`src/rtl/alu_op_sequencer_if.sv`:
```
// Bus between the fetch/ALU/register-file environment and the ALU op sequencer.
// The environment (master) offers instructions and returns ALU results; the
// sequencer (slave) steers the datapath and reports retirement.
interface alu_op_sequencer_if;
  logic [15:0] IR_In;
  logic        IR_Valid;
  logic        IR_Ready;
  logic [15:0] ALU_Out;
  logic [15:0] IR_Out;
  logic [2:0]  SR1_Addr;
  logic [2:0]  SR2_Addr;
  logic        SR2MUX_Control;
  logic [1:0]  ALUMUX_Control;
  logic [2:0]  DR_Addr;
  logic        RF_WE;
  logic [15:0] RF_Data;
  logic [2:0]  NZP;
  logic        Done;
  logic        Illegal;

  modport master (
    output IR_In, IR_Valid, ALU_Out,
    input  IR_Ready, IR_Out, SR1_Addr, SR2_Addr, SR2MUX_Control,
           ALUMUX_Control, DR_Addr, RF_WE, RF_Data, NZP, Done, Illegal
  );

  modport slave (
    input  IR_In, IR_Valid, ALU_Out,
    output IR_Ready, IR_Out, SR1_Addr, SR2_Addr, SR2MUX_Control,
           ALUMUX_Control, DR_Addr, RF_WE, RF_Data, NZP, Done, Illegal
  );
endinterface

```
`src/rtl/alu_op_sequencer.sv`:
```
// ALU op sequencer: accepts ADD/AND/NOT instructions, steers the ALU muxes,
// captures the ALU result and writes it back while updating NZP.
// Four-state FSM IDLE -> DECODE -> EXEC -> WB; illegal opcodes return to IDLE
// from DECODE with a one-cycle Illegal pulse. All control outputs registered.
module alu_op_sequencer #(
  parameter logic [2:0] CC_RESET = 3'b010
) (
  input  logic               Clk,
  input  logic               Reset,
  alu_op_sequencer_if.slave  bus
);

  typedef enum logic [1:0] {IDLE, DECODE, EXEC, WB} state_t;

  localparam logic [3:0] OP_ADD = 4'b0001;
  localparam logic [3:0] OP_AND = 4'b0101;
  localparam logic [3:0] OP_NOT = 4'b1001;

  state_t      state_q;
  logic [15:0] ir_q;
  logic [15:0] result_q;
  logic [2:0]  nzp_q;
  logic        ir_ready_q;
  logic        rf_we_q;
  logic        done_q;
  logic        illegal_q;
  logic        sr2mux_q;
  logic [1:0]  alumux_q;

  // NOT is only legal with the all-ones low field
  function automatic logic is_legal(input logic [3:0] op, input logic [5:0] low);
    case (op)
      OP_ADD, OP_AND: is_legal = 1'b1;
      OP_NOT:         is_legal = (low == 6'b111111);
      default:        is_legal = 1'b0;
    endcase
  endfunction

  function automatic logic [1:0] alu_sel(input logic [3:0] op);
    case (op)
      OP_ADD:  alu_sel = 2'b00;
      OP_AND:  alu_sel = 2'b01;
      default: alu_sel = 2'b10;
    endcase
  endfunction

  function automatic logic [2:0] nzp_of(input logic [15:0] res);
    if (res[15])              nzp_of = 3'b100;
    else if (res == 16'h0000) nzp_of = 3'b010;
    else                      nzp_of = 3'b001;
  endfunction

  // Sequencer FSM with registered datapath controls and status pulses
  always_ff @(posedge Clk) begin
    if (Reset) begin
      state_q    <= IDLE;
      ir_q       <= 16'h0000;
      result_q   <= 16'h0000;
      nzp_q      <= CC_RESET;
      ir_ready_q <= 1'b1;
      rf_we_q    <= 1'b0;
      done_q     <= 1'b0;
      illegal_q  <= 1'b0;
      sr2mux_q   <= 1'b0;
      alumux_q   <= 2'b11;
    end else begin
      case (state_q)
        IDLE: begin
          if (bus.IR_Valid) begin
            // Legality is decided at acceptance so Illegal lands in DECODE
            ir_q       <= bus.IR_In;
            illegal_q  <= !is_legal(bus.IR_In[15:12], bus.IR_In[5:0]);
            ir_ready_q <= 1'b0;
            state_q    <= DECODE;
          end
        end
        DECODE: begin
          illegal_q <= 1'b0;
          if (is_legal(ir_q[15:12], ir_q[5:0])) begin
            alumux_q <= alu_sel(ir_q[15:12]);
            sr2mux_q <= (ir_q[15:12] != OP_NOT) && ir_q[5];
            state_q  <= EXEC;
          end else begin
            ir_ready_q <= 1'b1;
            state_q    <= IDLE;
          end
        end
        EXEC: begin
          result_q <= bus.ALU_Out;
          rf_we_q  <= 1'b1;
          done_q   <= 1'b1;
          state_q  <= WB;
        end
        WB: begin
          nzp_q      <= nzp_of(result_q);
          rf_we_q    <= 1'b0;
          done_q     <= 1'b0;
          alumux_q   <= 2'b11;
          sr2mux_q   <= 1'b0;
          ir_ready_q <= 1'b1;
          state_q    <= IDLE;
        end
        default: begin
          rf_we_q    <= 1'b0;
          done_q     <= 1'b0;
          illegal_q  <= 1'b0;
          alumux_q   <= 2'b11;
          sr2mux_q   <= 1'b0;
          ir_ready_q <= 1'b1;
          state_q    <= IDLE;
        end
      endcase
    end
  end

  assign bus.IR_Ready       = ir_ready_q;
  assign bus.IR_Out         = ir_q;
  assign bus.SR1_Addr       = ir_q[8:6];
  assign bus.SR2_Addr       = ir_q[2:0];
  assign bus.DR_Addr        = ir_q[11:9];
  assign bus.SR2MUX_Control = sr2mux_q;
  assign bus.ALUMUX_Control = alumux_q;
  assign bus.RF_WE          = rf_we_q;
  assign bus.RF_Data        = result_q;
  assign bus.NZP            = nzp_q;
  assign bus.Done           = done_q;
  assign bus.Illegal        = illegal_q;

endmodule

```
`src/flat_wrapper.sv`:
```
// flat-port wrapper written by rule: the top's interface ports become plain ports
module alu_op_sequencer_flat 
#(
  parameter logic [2:0] CC_RESET = 3'b010
)
  (Clk, Reset, bus_IR_In, bus_IR_Valid, bus_ALU_Out, bus_IR_Ready, bus_IR_Out, bus_SR1_Addr, bus_SR2_Addr, bus_SR2MUX_Control, bus_ALUMUX_Control, bus_DR_Addr, bus_RF_WE, bus_RF_Data, bus_NZP, bus_Done, bus_Illegal);
  alu_op_sequencer_if bus_i ();
  input  logic Clk;
  input  logic Reset;
  input wire logic [$bits(bus_i.IR_In)-1:0] bus_IR_In;
  input wire logic [$bits(bus_i.IR_Valid)-1:0] bus_IR_Valid;
  input wire logic [$bits(bus_i.ALU_Out)-1:0] bus_ALU_Out;
  output wire logic [$bits(bus_i.IR_Ready)-1:0] bus_IR_Ready;
  output wire logic [$bits(bus_i.IR_Out)-1:0] bus_IR_Out;
  output wire logic [$bits(bus_i.SR1_Addr)-1:0] bus_SR1_Addr;
  output wire logic [$bits(bus_i.SR2_Addr)-1:0] bus_SR2_Addr;
  output wire logic [$bits(bus_i.SR2MUX_Control)-1:0] bus_SR2MUX_Control;
  output wire logic [$bits(bus_i.ALUMUX_Control)-1:0] bus_ALUMUX_Control;
  output wire logic [$bits(bus_i.DR_Addr)-1:0] bus_DR_Addr;
  output wire logic [$bits(bus_i.RF_WE)-1:0] bus_RF_WE;
  output wire logic [$bits(bus_i.RF_Data)-1:0] bus_RF_Data;
  output wire logic [$bits(bus_i.NZP)-1:0] bus_NZP;
  output wire logic [$bits(bus_i.Done)-1:0] bus_Done;
  output wire logic [$bits(bus_i.Illegal)-1:0] bus_Illegal;
  assign bus_i.IR_In = bus_IR_In;
  assign bus_i.IR_Valid = bus_IR_Valid;
  assign bus_i.ALU_Out = bus_ALU_Out;
  assign bus_IR_Ready = bus_i.IR_Ready;
  assign bus_IR_Out = bus_i.IR_Out;
  assign bus_SR1_Addr = bus_i.SR1_Addr;
  assign bus_SR2_Addr = bus_i.SR2_Addr;
  assign bus_SR2MUX_Control = bus_i.SR2MUX_Control;
  assign bus_ALUMUX_Control = bus_i.ALUMUX_Control;
  assign bus_DR_Addr = bus_i.DR_Addr;
  assign bus_RF_WE = bus_i.RF_WE;
  assign bus_RF_Data = bus_i.RF_Data;
  assign bus_NZP = bus_i.NZP;
  assign bus_Done = bus_i.Done;
  assign bus_Illegal = bus_i.Illegal;
  alu_op_sequencer #(.CC_RESET(CC_RESET)) u_core (.Clk(Clk), .Reset(Reset), .bus(bus_i));
endmodule
```
`config.mk`:
```
export PLATFORM = ihp-sg13g2
export DESIGN_NAME = alu_op_sequencer_flat
export DESIGN_NICKNAME = d
export VERILOG_FILES = /design/src/rtl/alu_op_sequencer_if.sv /design/src/rtl/alu_op_sequencer.sv /design/src/flat_wrapper.sv
export SDC_FILE = /design/constraint.sdc
export NUM_CORES = 1
export LEC_CHECK = 0
export BUFFER_PORTS_ARGS = -buffer_cell sg13g2_buf_2
export CORE_ASPECT_RATIO = 0.9
export CORE_MARGIN = 25
export CORE_UTILIZATION = 40
export DETAILED_ROUTE_END_ITERATION = 7
export PLACE_DENSITY = 0.67
export SYNTH_ARGS = -nofsm -noshare
export SYNTH_HDL_FRONTEND = slang
export SYNTH_SLANG_ARGS = --single-unit
```
`constraint.sdc`:
```
create_clock -name Clk -period 2.51 [get_ports Clk]
set_input_delay 0.1255 -clock Clk [delete_from_list [all_inputs] [get_ports Clk]]
set_output_delay 0.1255 -clock Clk [all_outputs]
set_load 0.03 [all_outputs]
```
# After elaboration in Yosys (flattened, before gate mapping)
# Cells that the tools add are included.
[totals]
register_bits = 43
in_bits = 35
wordCells = 61
out_inout_bits = 51
[classes]
reduce_logical = 14
n_eq_ne = 15
muxes = 23
[op_table]
columns = ["op", "n"]
rows = [
  ["$logic_not 16->1", 1],
  ["$eq 6x6->1 const B", 2],
  ["$pmux 1 s2", 5],
  ["$mux 1", 9],
  ["$eq 4x1->1 const B", 2],
  ["$eq 4x3->1 const B", 2],
  ["$eq 4x4->1 const B", 2],
  ["$mux 2", 4],
  ["$pmux 2 s2", 2],
  ["$pmux 2 s4", 1],
  ["$reduce_and 2->1", 3],
  ["$reduce_bool 2->1", 3],
  ["$eq 2x2->1 const B", 2],
  ["$ne 2x2->1 const B", 2],
  ["$ne 4x4->1 const B", 1],
  ["$reduce_or 2->1", 2],
  ["$mux 3", 1],
  ["$pmux 1 s3", 1],
  ["$reduce_and 3->1", 1],
  ["$reduce_bool 3->1", 1],
  ["$eq 2x1->1 const B", 1],
  ["$logic_not 2->1", 1],
  ["$ne 2x1->1 const B", 1],
  ["$logic_and 1x1->1", 1],
  ["$logic_not 1->1", 1],
]

# Longest topological paths before layout
# Gate-level depths: netlist of the first run.
[logic_depth]
depth_word = 9
depth_mapped = 6
depth_no_buf = 4

# Least setup slack after synthesis of the first run
# No wires, ideal clock.
[synth_path]
path_kind = "register to register"
start = "register u_core.ir_q[2], in the netlist u_core.bus.IR_Out[2]"
end = "register u_core.alumux_q[1], in the netlist u_core.bus.ALUMUX_Control[1]"
period_less_slack_ns = 0.873
t_arrival_ns = 0.750
path_slack_ns = 1.637
path_buffers = 0
setup_time_ns = 0.122
stages_incl_launch_ff = 5
required_time_ns = 2.388
cell_sequence = "dfrbpq_1 -> nand3_1 -> or4_1 -> or3_1 -> nand4_1"
[synth_via]
elab_chain_len = 6
[synth_rtl]
columns = ["item", "line", "rtl"]
rows = [
  ["start, declared", "alu_op_sequencer.sv:20", "logic [15:0] ir_q;"],
  ["start signal, assigned", "alu_op_sequencer.sv:71", "ir_q <= bus.IR_In;"],
  ["$eq 6x6->1", "alu_op_sequencer.sv:34", "OP_NOT: is_legal = (low == 6'b111111);"],
  ["$pmux 1 s2", "alu_op_sequencer.sv:32", "case (op)"],
  ["$mux 1", "alu_op_sequencer.sv:67", "case (state_q)"],
  ["$mux 1", "alu_op_sequencer.sv:55", "if (Reset) begin"],
  ["$ne 2x1->1 (no line)", "--", ""],
  ["$reduce_and 2->1 (no line)", "--", ""],
  ["end signal, assigned", "alu_op_sequencer.sv:80", "alumux_q <= alu_sel(ir_q[15:12]);"],
  ["end, declared", "alu_op_sequencer.sv:28", "logic [1:0] alumux_q;"],
]
# No other way between the ends. The select of a mux whose other input is x is not followed.
# A chain may end at the register's enable or synchronous reset.

# Final worst setup path of the first run
[layout_path]
start = "register u_core.state_q[1]"
end = "register u_core.ir_q[5], in the netlist u_core.bus.IR_Out[5]"
[layout_via]
elab_chain_len = 2
[layout_rtl]
columns = ["item", "line", "rtl"]
rows = [
  ["start, declared", "alu_op_sequencer.sv:19", "state_t state_q;"],
  ["start signal, assigned", "alu_op_sequencer.sv:56", "state_q <= IDLE;"],
  ["start signal, assigned", "alu_op_sequencer.sv:74", "state_q <= DECODE;"],
  ["start signal, assigned", "alu_op_sequencer.sv:82", "state_q <= EXEC;"],
  ["$logic_not 2->1", "alu_op_sequencer.sv:67", ""],
  ["$reduce_and 2->1 (no line)", "--", ""],
]
# No other way between the ends.

==> flow_summary_export.csv, run 1 <==
group,metric,value,unit
clocking,cts.sinks,43,
timing,final.setup.tns,0,ns
setup_path,cp-end-kind,"flip-flop",
global_route,track_usage,0.0539,
global_route,grt_overflow,0,
placement,hpwlAfterDp,7150,um
placement,port-buffer-count,85,
clocking,cts_tree,"built",
routing,dr.pass1.iters,4,
die,die_w,153,um
clocking,clock_path_buffers,2,
timing,setup_viol,0,
timing,slew_headroom,0.916,
cells_and_area,area_delta_synth_final,28.4,%
die,dieArea,21900,um^2
clocking,cts_inserted_buffers,9,
die,rows,24,
routing,viasPerCell,5.00,
timing,worst_slack,1.37,ns
setup_path,start_kind,"flip-flop",
synthesis,synth_cell_types,30,
cells_and_area,drive_gt1_frac,0.326,
placement,gp_congestion,0.513,
routing,dr.first_iter.drc_count,86,
global_route,busiest_layer,"Metal2",
die,start_util,0.412,
synthesis,ys_seq_area_frac,0.549,
cells_and_area,num-nets-final,394,
power,ir_drop,2070,uV
setup_path,crit_type,"flip-flop to flip-flop",
global_route,use_metal3,0.0802,
routing,drc_errors,0,
power,powerDensity,281,nW/um^2
clocking,clkLatencyLatePin,0.22,ns
timing,drv_fanout,0,
timing,fmax,875,MHz
synthesis,synth_ff_type,"dfrbpq_1",
routing,routed_wirelength,8530,um
synthesis,avgSynthCellArea,16.8,um^2
clocking,root_buffer,"buf_4",
status,status,"finished clean",
global_route,grt_pass1_vias,1928,
die,fp.dieH,143,um
timing,drv_slew,0,
clocking,cts_resized,0,
synthesis,ys_ff_latch,43,
clocking,cts-htree-levels,3,
die,num_tap_cells,0,
clocking,cts_hold_buf,0,
synthesis,yosysWarnings,1,
worst_hold_path,hp-class,"input pin to flip-flop",
timing,period_minus_slack,1.14,ns
synthesis,synth_top_cell_area_share,0.549,
timing,finalHoldViolations,0,
synthesis,synth_cells,228,
cells_and_area,fin_util,0.529,
global_route,grt_first_pass_wirelength,12900,um
setup_path,cp.arrival,1.23,ns
timing,hold_ws,0.0626,ns
timing,fin_worst_skew,0.00602,ns
clocking,postCtsSetupBuffers,0,
routing,postRouteAntennaNets,0,
timing,rsz0062_at_grt,"false",
setup_path,cp.required,2.60,ns
cells_and_area,nFillCells,553,
global_route,grt_max_degree,9,
cells_and_area,diodes,0,
synthesis,synth.area.top_cells,"dfrbpq_1 (55%), nand2_1 (11%), a21oi_1 (6.6%)",
routing,wl_per_cell,23.6,um
routing,vias,1809,
die,core,9320,um^2
die,ios,86,
power,p_leak,294,nW
global_route,grt_use_metal2,0.144,
clocking,clk_pin_slew_worst_paths,0.05,ns
synthesis,yosysTopAreaCell,"dfrbpq_1",
timing,final.period_utilization,0.455,
placement,place_ws,1.37,ns
timing,max_slew.worst_pin.slew,0.210,ns
setup_path,cp_max_fo,8,
job,max-cap-violations,0,
synthesis,netlist_area,3840,um^2
global_route,grt.metal4_usage,0,
global_route,antenna_found_initial,0,
[Yosys cell counts, types with 2 or more instances]
| cell | n |
|---|---|
| nor2_2 | 2 |
| o21ai_1 | 4 |
| nor4_1 | 4 |
| and3_1 | 3 |
| or4_1 | 2 |
| dfrbpq_1 | 43 |
| nor3_1 | 4 |
| nand2_1 | 60 |
| a21oi_2 | 11 |
| buf_4 | 5 |
| nand3_1 | 6 |
| nand2_2 | 10 |
| buf_2 | 2 |
| nor2b_1 | 5 |
| buf_1 | 14 |
| nand4_1 | 3 |
| nand2b_1 | 2 |
| inv_1 | 6 |
| a21oi_1 | 28 |
| nor2_1 | 4 |
[report_power, final]
part | internal, W | switching, W
sequential | 0.000944 | 0.0000124
combinational | 0.0000487 | 0.0000845
clock | 0.000138 | 0.000159
total | 0.00113 | 0.000256
[per-stage QoR]
stage	instances	instance area [um^2]	total power, W
after floorplan	270	4140	0.00105
after global placement	348	4770	0.00110
after detailed placement	348	4770	0.00110
after CTS	362	4930	0.00140
after global routing	362	4930	0.00144
final	362	4930	0.00139
[worst paths after layout]
kind                     startpoint                    end  slack, ns  depth (start not counted)
hold reg to reg   u_core.bus.NZP[2]      u_core.bus.NZP[2]       0.30                          2
setup reg to reg  u_core.state_q[1]   u_core.bus.IR_Out[5]       1.37                          6
setup / recovery  u_core.state_q[1]   u_core.bus.IR_Out[5]       1.37                          6
hold / removal        bus_IR_In[11]  u_core.bus.IR_Out[11]       0.06                          3
[metal layers]
metal   vias to the layer above  wire length [um]  share of wire
Metal5                        -                 0              0
Metal4                        0                81         0.0095
Metal3                       18              3500           0.41
Metal2                      785              4950           0.58
Metal1                     1006                 -              -
[state kept, by name, indices dropped and copies added, names as in the netlist]
signal / flops
u_core.bus.SR2MUX_Control: 1
u_core.bus.Illegal: 1
u_core.bus.NZP: 3
u_core.bus.IR_Out: 16
u_core.state_q: 2
u_core.bus.RF_WE: 1
u_core.bus.IR_Ready: 1
u_core.bus.ALUMUX_Control: 2
u_core.bus.RF_Data: 16
[final cells by class]
cell class | count | area (um^2) | area share
multi-input combinational | 155 | 1430 | 0.290
sequential | 43 | 2110 | 0.428
inverter | 6 | 32.7 | 0.00663
clock inverter | 5 | 27.2 | 0.00552
clock buffer | 9 | 131 | 0.0265
timing repair buffer | 101 | 887 | 0.180
tie | 43 | 312 | 0.0634
[worst max-delay path, stage by stage, from the launching register on]
cell      delay, ns
dfrbpq_1       0.22
buf_1          0.17
nand2b_2       0.15
or2_1          0.12
buf_1          0.19
nand2_1        0.09
a21oi_1        0.08
[cells by family after synthesis]
family          after synthesis  synth area share
other cells                   1           0.00189
flops                        43             0.549
buf+inv                      29            0.0766
compound gates               46             0.127
simple gates                109             0.245
[cells in the final DEF (no fill, tap or decap), types with 3 or more instances in the layout]
cell      count
nor2b_1       5
nand3_1       6
tiehi        43
buf_2        85
a21oi_2      11
buf_4         9
buf_1        16
and3_1        3
dfrbpq_1     43
nand2_2      10
nor2_1        4
nor4_1        4
o21ai_1       4
nand4_1       3
nor3_1        4
a21oi_1      28
inv_1        11
nand2_1      60
Power figures use the tool's default switching activity.
==> run 2: changes to the inputs <==
- PLACE_DENSITY: 0.67 -> 0.7
- clock period: 2.51 -> 0.96 ns (I/O delays scaled with it)
==> run 2 against run 1 <==
Effect of this change:
- clock skew shrank 0.00063 ns
- first-iteration DRC count shrank 5.8%
- clock-buffer cell count is the same
- die area is the same
- setup slack lost 1.3 ns
- register-to-register slack lost 1.3 ns
- combinational power grew to 3.5 times the previous value
- design area grew 14%
- total power grew to 2.7 times the previous value
- flip-flop and latch count is the same
- critical endpoint is now u_core.bus.Illegal
- largest cell class unchanged
==> flow_summary_export.csv, run 2 (same netlist as run 1, synthesis figures left out) <==
group,metric,value,unit
setup_path,cp-end-kind,"flip-flop",
timing,drv_fanout,0,
setup_path,cp_max_fo,6,
setup_path,ff2ff_setup_slack,0.04,ns
global_route,grt_max_degree,9,
die,core,9320,um^2
cells_and_area,final_common_cell,"buf_2",
placement,hpwlAfterDp,7200,um
cells_and_area,area_delta_synth_final,46.6,%
placement,port-buffer-count,85,
placement,gp_congestion,0.516,
power,power_switching,0.000697,W
clocking,root_buffer,"buf_4",
routing,dr.first_iter.drc_count,81,
die,die_w,153,um
setup_path,start_kind,"flip-flop",
global_route,antenna_found_initial,0,
die,fp.dieH,143,um
global_route,grt_pass1_vias,2063,
cells_and_area,multi_input_comb_area,1480,um^2
job,max-cap-violations,0,
setup_path,rr_worst_depth,5,
timing,fin_worst_skew,0.00539,ns
power,p_comb_frac,0.123,
clocking,clk_pin_slew_worst_paths,0.05,ns
timing,drv_slew,0,
cells_and_area,layout_common_cells,"buf_2 (93), nand2_1 (59), tiehi (43)",
power,p_int,0.00304,W
clocking,clkLatencyLatePin,0.23,ns
setup_path,crit_type,"flip-flop to flip-flop",
die,rows,24,
global_route,grt_first_pass_wirelength,13800,um
die,ios,86,
global_route,grt_overflow,0,
clocking,clock_path_buffers,2,
timing,finalHoldViolations,0,
die,start_util,0.412,
cells_and_area,seqCellArea,2110,um^2
clocking,cts.sinks,43,
power,powerDensity,665,nW/um^2
timing,period_minus_slack,0.924,ns
routing,vias,2014,
clocking,cts_tree,"built",
routing,drc_errors,0,
die,num_tap_cells,0,
clocking,cts_inserted_buffers,9,
cells_and_area,diodes,0,
global_route,track_usage,0.0574,
timing,max_slew.worst_pin.slew,0.172,ns
routing,wl_per_cell,23.7,um
timing,final.period_utilization,0.962,
cells_and_area,num-nets-final,435,
routing,postRouteAntennaNets,0,
timing,worst_slack,0.0363,ns
cells_and_area,nFillCells,515,
routing,viasPerCell,5.00,
power,ir_drop,7530,uV
cells_and_area,fin_cells,403,
power,switching_share,0.186,
setup_path,cp.arrival,1.03,ns
placement,placed_cells,353,
power,p_leak,263,nW
timing,slew_headroom,0.931,
power,seq_power_share,0.669,
clocking,cts-htree-levels,3,
routing,routed_wirelength,9540,um
worst_hold_path,hold_depth,2,
cells_and_area,fin_util,0.604,
timing,fmax,1080,MHz
cells_and_area,drive_gt1_frac,0.340,
power,clkPwrFrac,0.209,
placement,place_ws,0.0297,ns
status,status,"finished clean",
routing,dr.pass1.iters,4,
worst_hold_path,hp-class,"input pin to flip-flop",
timing,setup_viol,0,
setup_path,cp.required,1.06,ns
die,dieArea,21900,um^2
run 2: changes by cell type in the layout (fill, tap and decap cells not counted), moves of 2 or more:
| cell | change |
|---|---|
| dlygate4sd3_1 | +31 |
| buf_2 | +8 |
| buf_8 | +3 |
| nor4_1 | -3 |
| nor4_2 | +3 |
| buf_1 | -2 |
run 2: final cells by class:
type	count	share of cell area
inverters	6	0.00580
clock buffers	9	0.0232
tie cells	43	0.0555
clock inverters	5	0.00484
repair buffers	142	0.273
flip-flops and latches	43	0.375
multi-input cells	155	0.263
run 2: final timing paths:
check / start / endpoint
hold reg to reg: u_core.bus.NZP[2] / u_core.bus.NZP[2]
setup / recovery: u_core.state_q[1] / u_core.bus.Illegal
setup reg to reg: u_core.state_q[1] / u_core.bus.Illegal
hold / removal: Reset / u_core.bus.RF_Data[2]
run 2: power by group through the flow:
| stage | combinational (W) | sequential (W) | clock [W] |
|---|---|---|---|
| 3_5_place_dp | 0.000362 | 0.00253 | 0 |
| 6_report | 0.000459 | 0.00250 | 0.000781 |
| 3_3_place_gp | 0.000359 | 0.00253 | 0 |
| 4_1_cts | 0.000440 | 0.00250 | 0.000803 |
| 5_1_grt | 0.000496 | 0.00250 | 0.000883 |
| 2_1_floorplan | 0.000181 | 0.00258 | 0 |
run 2: per-stage QoR:
step	hold slack, ns	total power (W)	setup TNS (ns)	instance area, um^2
after floorplan	0.147	0.00276	0	4140
after detailed placement	0.220	0.00289	0	4840
after CTS	0.00746	0.00374	0	5500
final	0.0205	0.00374	0	5630
after global routing	0.00427	0.00388	-0.0416	5630
after global placement	0.215	0.00289	0	4840
run 2: critical path, cell delays in order (launching register included):
cell and delay (ns):
dfrbpq_2 0.21, nand2b_2 0.14, nor2_2 0.16, buf_1 0.13, nand3_1 0.09, a21oi_1 0.08
run 2: layer usage:
metal	vias up	global-route usage	wire length, um	part of all wire
Metal1	1086	-	-	-
Metal2	885	0.160	5580	0.58
Metal3	43	0.0810	3640	0.38
Metal4	0	0	323	0.034
Metal5	-	0	0	0
run 2: what timing repair did:
item / 4_1_cts / 5_1_grt
setup endpoints to repair: 0 / 27
hold buffers: 31 / 0
resized for setup: 0 / 13
endpoints found under the hold margin: 31 / 0
setup buffers: 0 / 5
==> run 3: changes to the inputs <==
- BUFFER_PORTS_ARGS: -buffer_cell sg13g2_buf_2 -> -buffer_cell sg13g2_buf_4
- CORE_UTILIZATION: 40 -> 25
- PLACE_DENSITY: 0.7 -> default
==> run 3 against run 2 <==
Effect of this change:
- utilization decreased by 19 points
- wire length grew 3.4%
- cell count is 0.74% higher
- critical endpoint is now u_core.bus.ALUMUX_Control[1]
- first-iteration DRC count rose by 33%
- highest routed layer unchanged
- design area increased by 8.5%
- clock power down 1%
- non-clock buffer count rose by 3
- clock skew fell by 0.0014 ns
==> flow_summary_export.csv, run 3 (same netlist as run 1, synthesis figures left out) <==
group,metric,value,unit
clocking,clock_path_buffers,2,
timing,final.period_utilization,0.933,
timing,setup_viol,0,
job,max-cap-violations,0,
setup_path,slowest_delay,0.23,ns
setup_path,cp_max_fo,4,
clocking,cts.sinks,43,
routing,vias,1976,
routing,viasPerCell,4.87,
global_route,grt_first_pass_wirelength,15400,um
timing,drv_fanout,0,
clocking,clkLatencyLatePin,0.23,ns
routing,dr.pass1.iters,4,
setup_path,critPathSlowestCell,"or4_1",
cells_and_area,drive_gt1_frac,0.328,
die,start_util,0.260,
worst_hold_path,hp-class,"flip-flop to flip-flop",
routing,routed_wirelength,9860,um
setup_path,crit_chain,"nand3_1 > or4_1 > or3_1 > nand4_1",
routing,drc_errors,0,
cells_and_area,fin_util,0.414,
cells_and_area,layout_common_cells,"buf_4 (94), nand2_1 (60), tiehi (43)",
global_route,grt_max_degree,9,
cells_and_area,multi_input_comb_area,1470,um^2
clocking,cts_inserted_buffers,9,
timing,fin_worst_skew,0.00400,ns
setup_path,cp.required,1.06,ns
clocking,clk_pin_slew_worst_paths,0.05,ns
global_route,antenna_found_initial,0,
setup_path,crit_type,"flip-flop to flip-flop",
setup_path,start_kind,"flip-flop",
timing,fmax,1120,MHz
timing,worst_slack,0.0643,ns
cells_and_area,num-nets-final,438,
timing,period_minus_slack,0.896,ns
routing,wl_per_cell,24.3,um
setup_path,crit_family,"simple AND/OR/NAND/NOR gates",
setup_path,path_buf_inv,0,
placement,gp_congestion,0.483,
setup_path,cp.depth,4,
cells_and_area,nFillCells,925,
die,fp.dieH,168,um
cells_and_area,design_area,6110,um^2
clocking,cts-htree-levels,3,
die,core,14800,um^2
power,ir_drop,9960,uV
setup_path,cp.arrival,1.00,ns
power,power.total,0.00380,W
placement,hpwlAfterDp,8120,um
timing,finalHoldViolations,0,
cells_and_area,diodes,0,
timing,slew_headroom,0.930,
timing,drv_slew,0,
die,rows,30,
power,powerDensity,623,nW/um^2
status,status,"finished clean",
timing,max_slew.worst_pin.slew,0.176,ns
die,dieArea,30300,um^2
global_route,track_usage,0.0458,
clocking,cts_tree,"built",
placement,place_ws,-0.0137,ns
die,die_w,181,um
placement,port-buffer-count,85,
cells_and_area,seqCellArea,2110,um^2
routing,wl_metal4,62,um
routing,wl_metal3,3810,um
global_route,grt_overflow,0,
cells_and_area,area_delta_synth_final,59.1,%
die,num_tap_cells,0,
routing,dr.first_iter.drc_count,108,
cells_and_area,final_common_cell,"buf_4",
routing,postRouteAntennaNets,0,
timing,rsz0062_at_grt,"false",
setup_path,rr_worst_depth,4,
routing,wl_metal2,5980,um
worst_hold_path,hold_depth,2,
placement,place_area,5320,um^2
setup_path,cp-end-kind,"flip-flop",
power,p_leak,583,nW
timing,hold_ws,0.315,ns
die,ios,86,
global_route,grt_pass1_vias,2153,
clocking,root_buffer,"buf_4",
[run 3: cell types whose count changed in the layout (fill, tap and decap cells not counted), moves of 3 or more]
cell           delta
buf_2            -86
buf_4            +84
buf_1             +3
dlygate4sd3_1     +3
[run 3: final timing paths]
check	startpoint	end	slack, ns
setup reg to reg	u_core.bus.IR_Out[2]	u_core.bus.ALUMUX_Control[1]	0.06
hold reg to reg	u_core.bus.NZP[2]	u_core.bus.NZP[2]	0.31
hold / removal	u_core.bus.NZP[2]	u_core.bus.NZP[2]	0.31
setup / recovery	u_core.bus.IR_Out[2]	u_core.bus.ALUMUX_Control[1]	0.06
[run 3: layer usage]
layer | share of wire | GRT usage
Metal5 | 0 | 0
Metal4 | 0.0063 | 0
Metal3 | 0.39 | 0.0639
Metal2 | 0.61 | 0.126
[run 3: worst reg2reg max path: stages, from the launching register on]
cell      delay [ns]
dfrbpq_1        0.22
nand3_1         0.11
or4_1           0.23
or3_1           0.16
nand4_1         0.05
[run 3: repair_timing]
| item | 4_1_cts | 5_1_grt |
|---|---|---|
| cloned | 0 | 0 |
| resized for setup | 1 | 9 |
| pin swaps | 1 | 3 |
| hold buffers | 33 | 1 |
| endpoints found under the hold margin | 34 | 1 |
| setup buffers | 0 | 2 |
| setup endpoints to repair | 2 | 23 |
[run 3: power by group]
group | switching, W | internal [W]
clock | 0.000413 | 0.000360
sequential | 0.0000361 | 0.00247
combinational | 0.000245 | 0.000279
[run 3: stage by stage]
stage,std cells,setup TNS (ns)
2_1_floorplan,270,0
3_3_place_gp,356,-0.00856
3_5_place_dp,356,-0.0137
4_1_cts,403,0
5_1_grt,406,0
6_report,406,0
[run 3: layout make-up]
class,count,share of cell area
clock buffers,9,0.0214
clock inverters,5,0.00446
flip-flops and latches,43,0.346
tie cells,43,0.0511
repair buffers,145,0.331
inverters,6,0.00535
multi-input cells,155,0.241
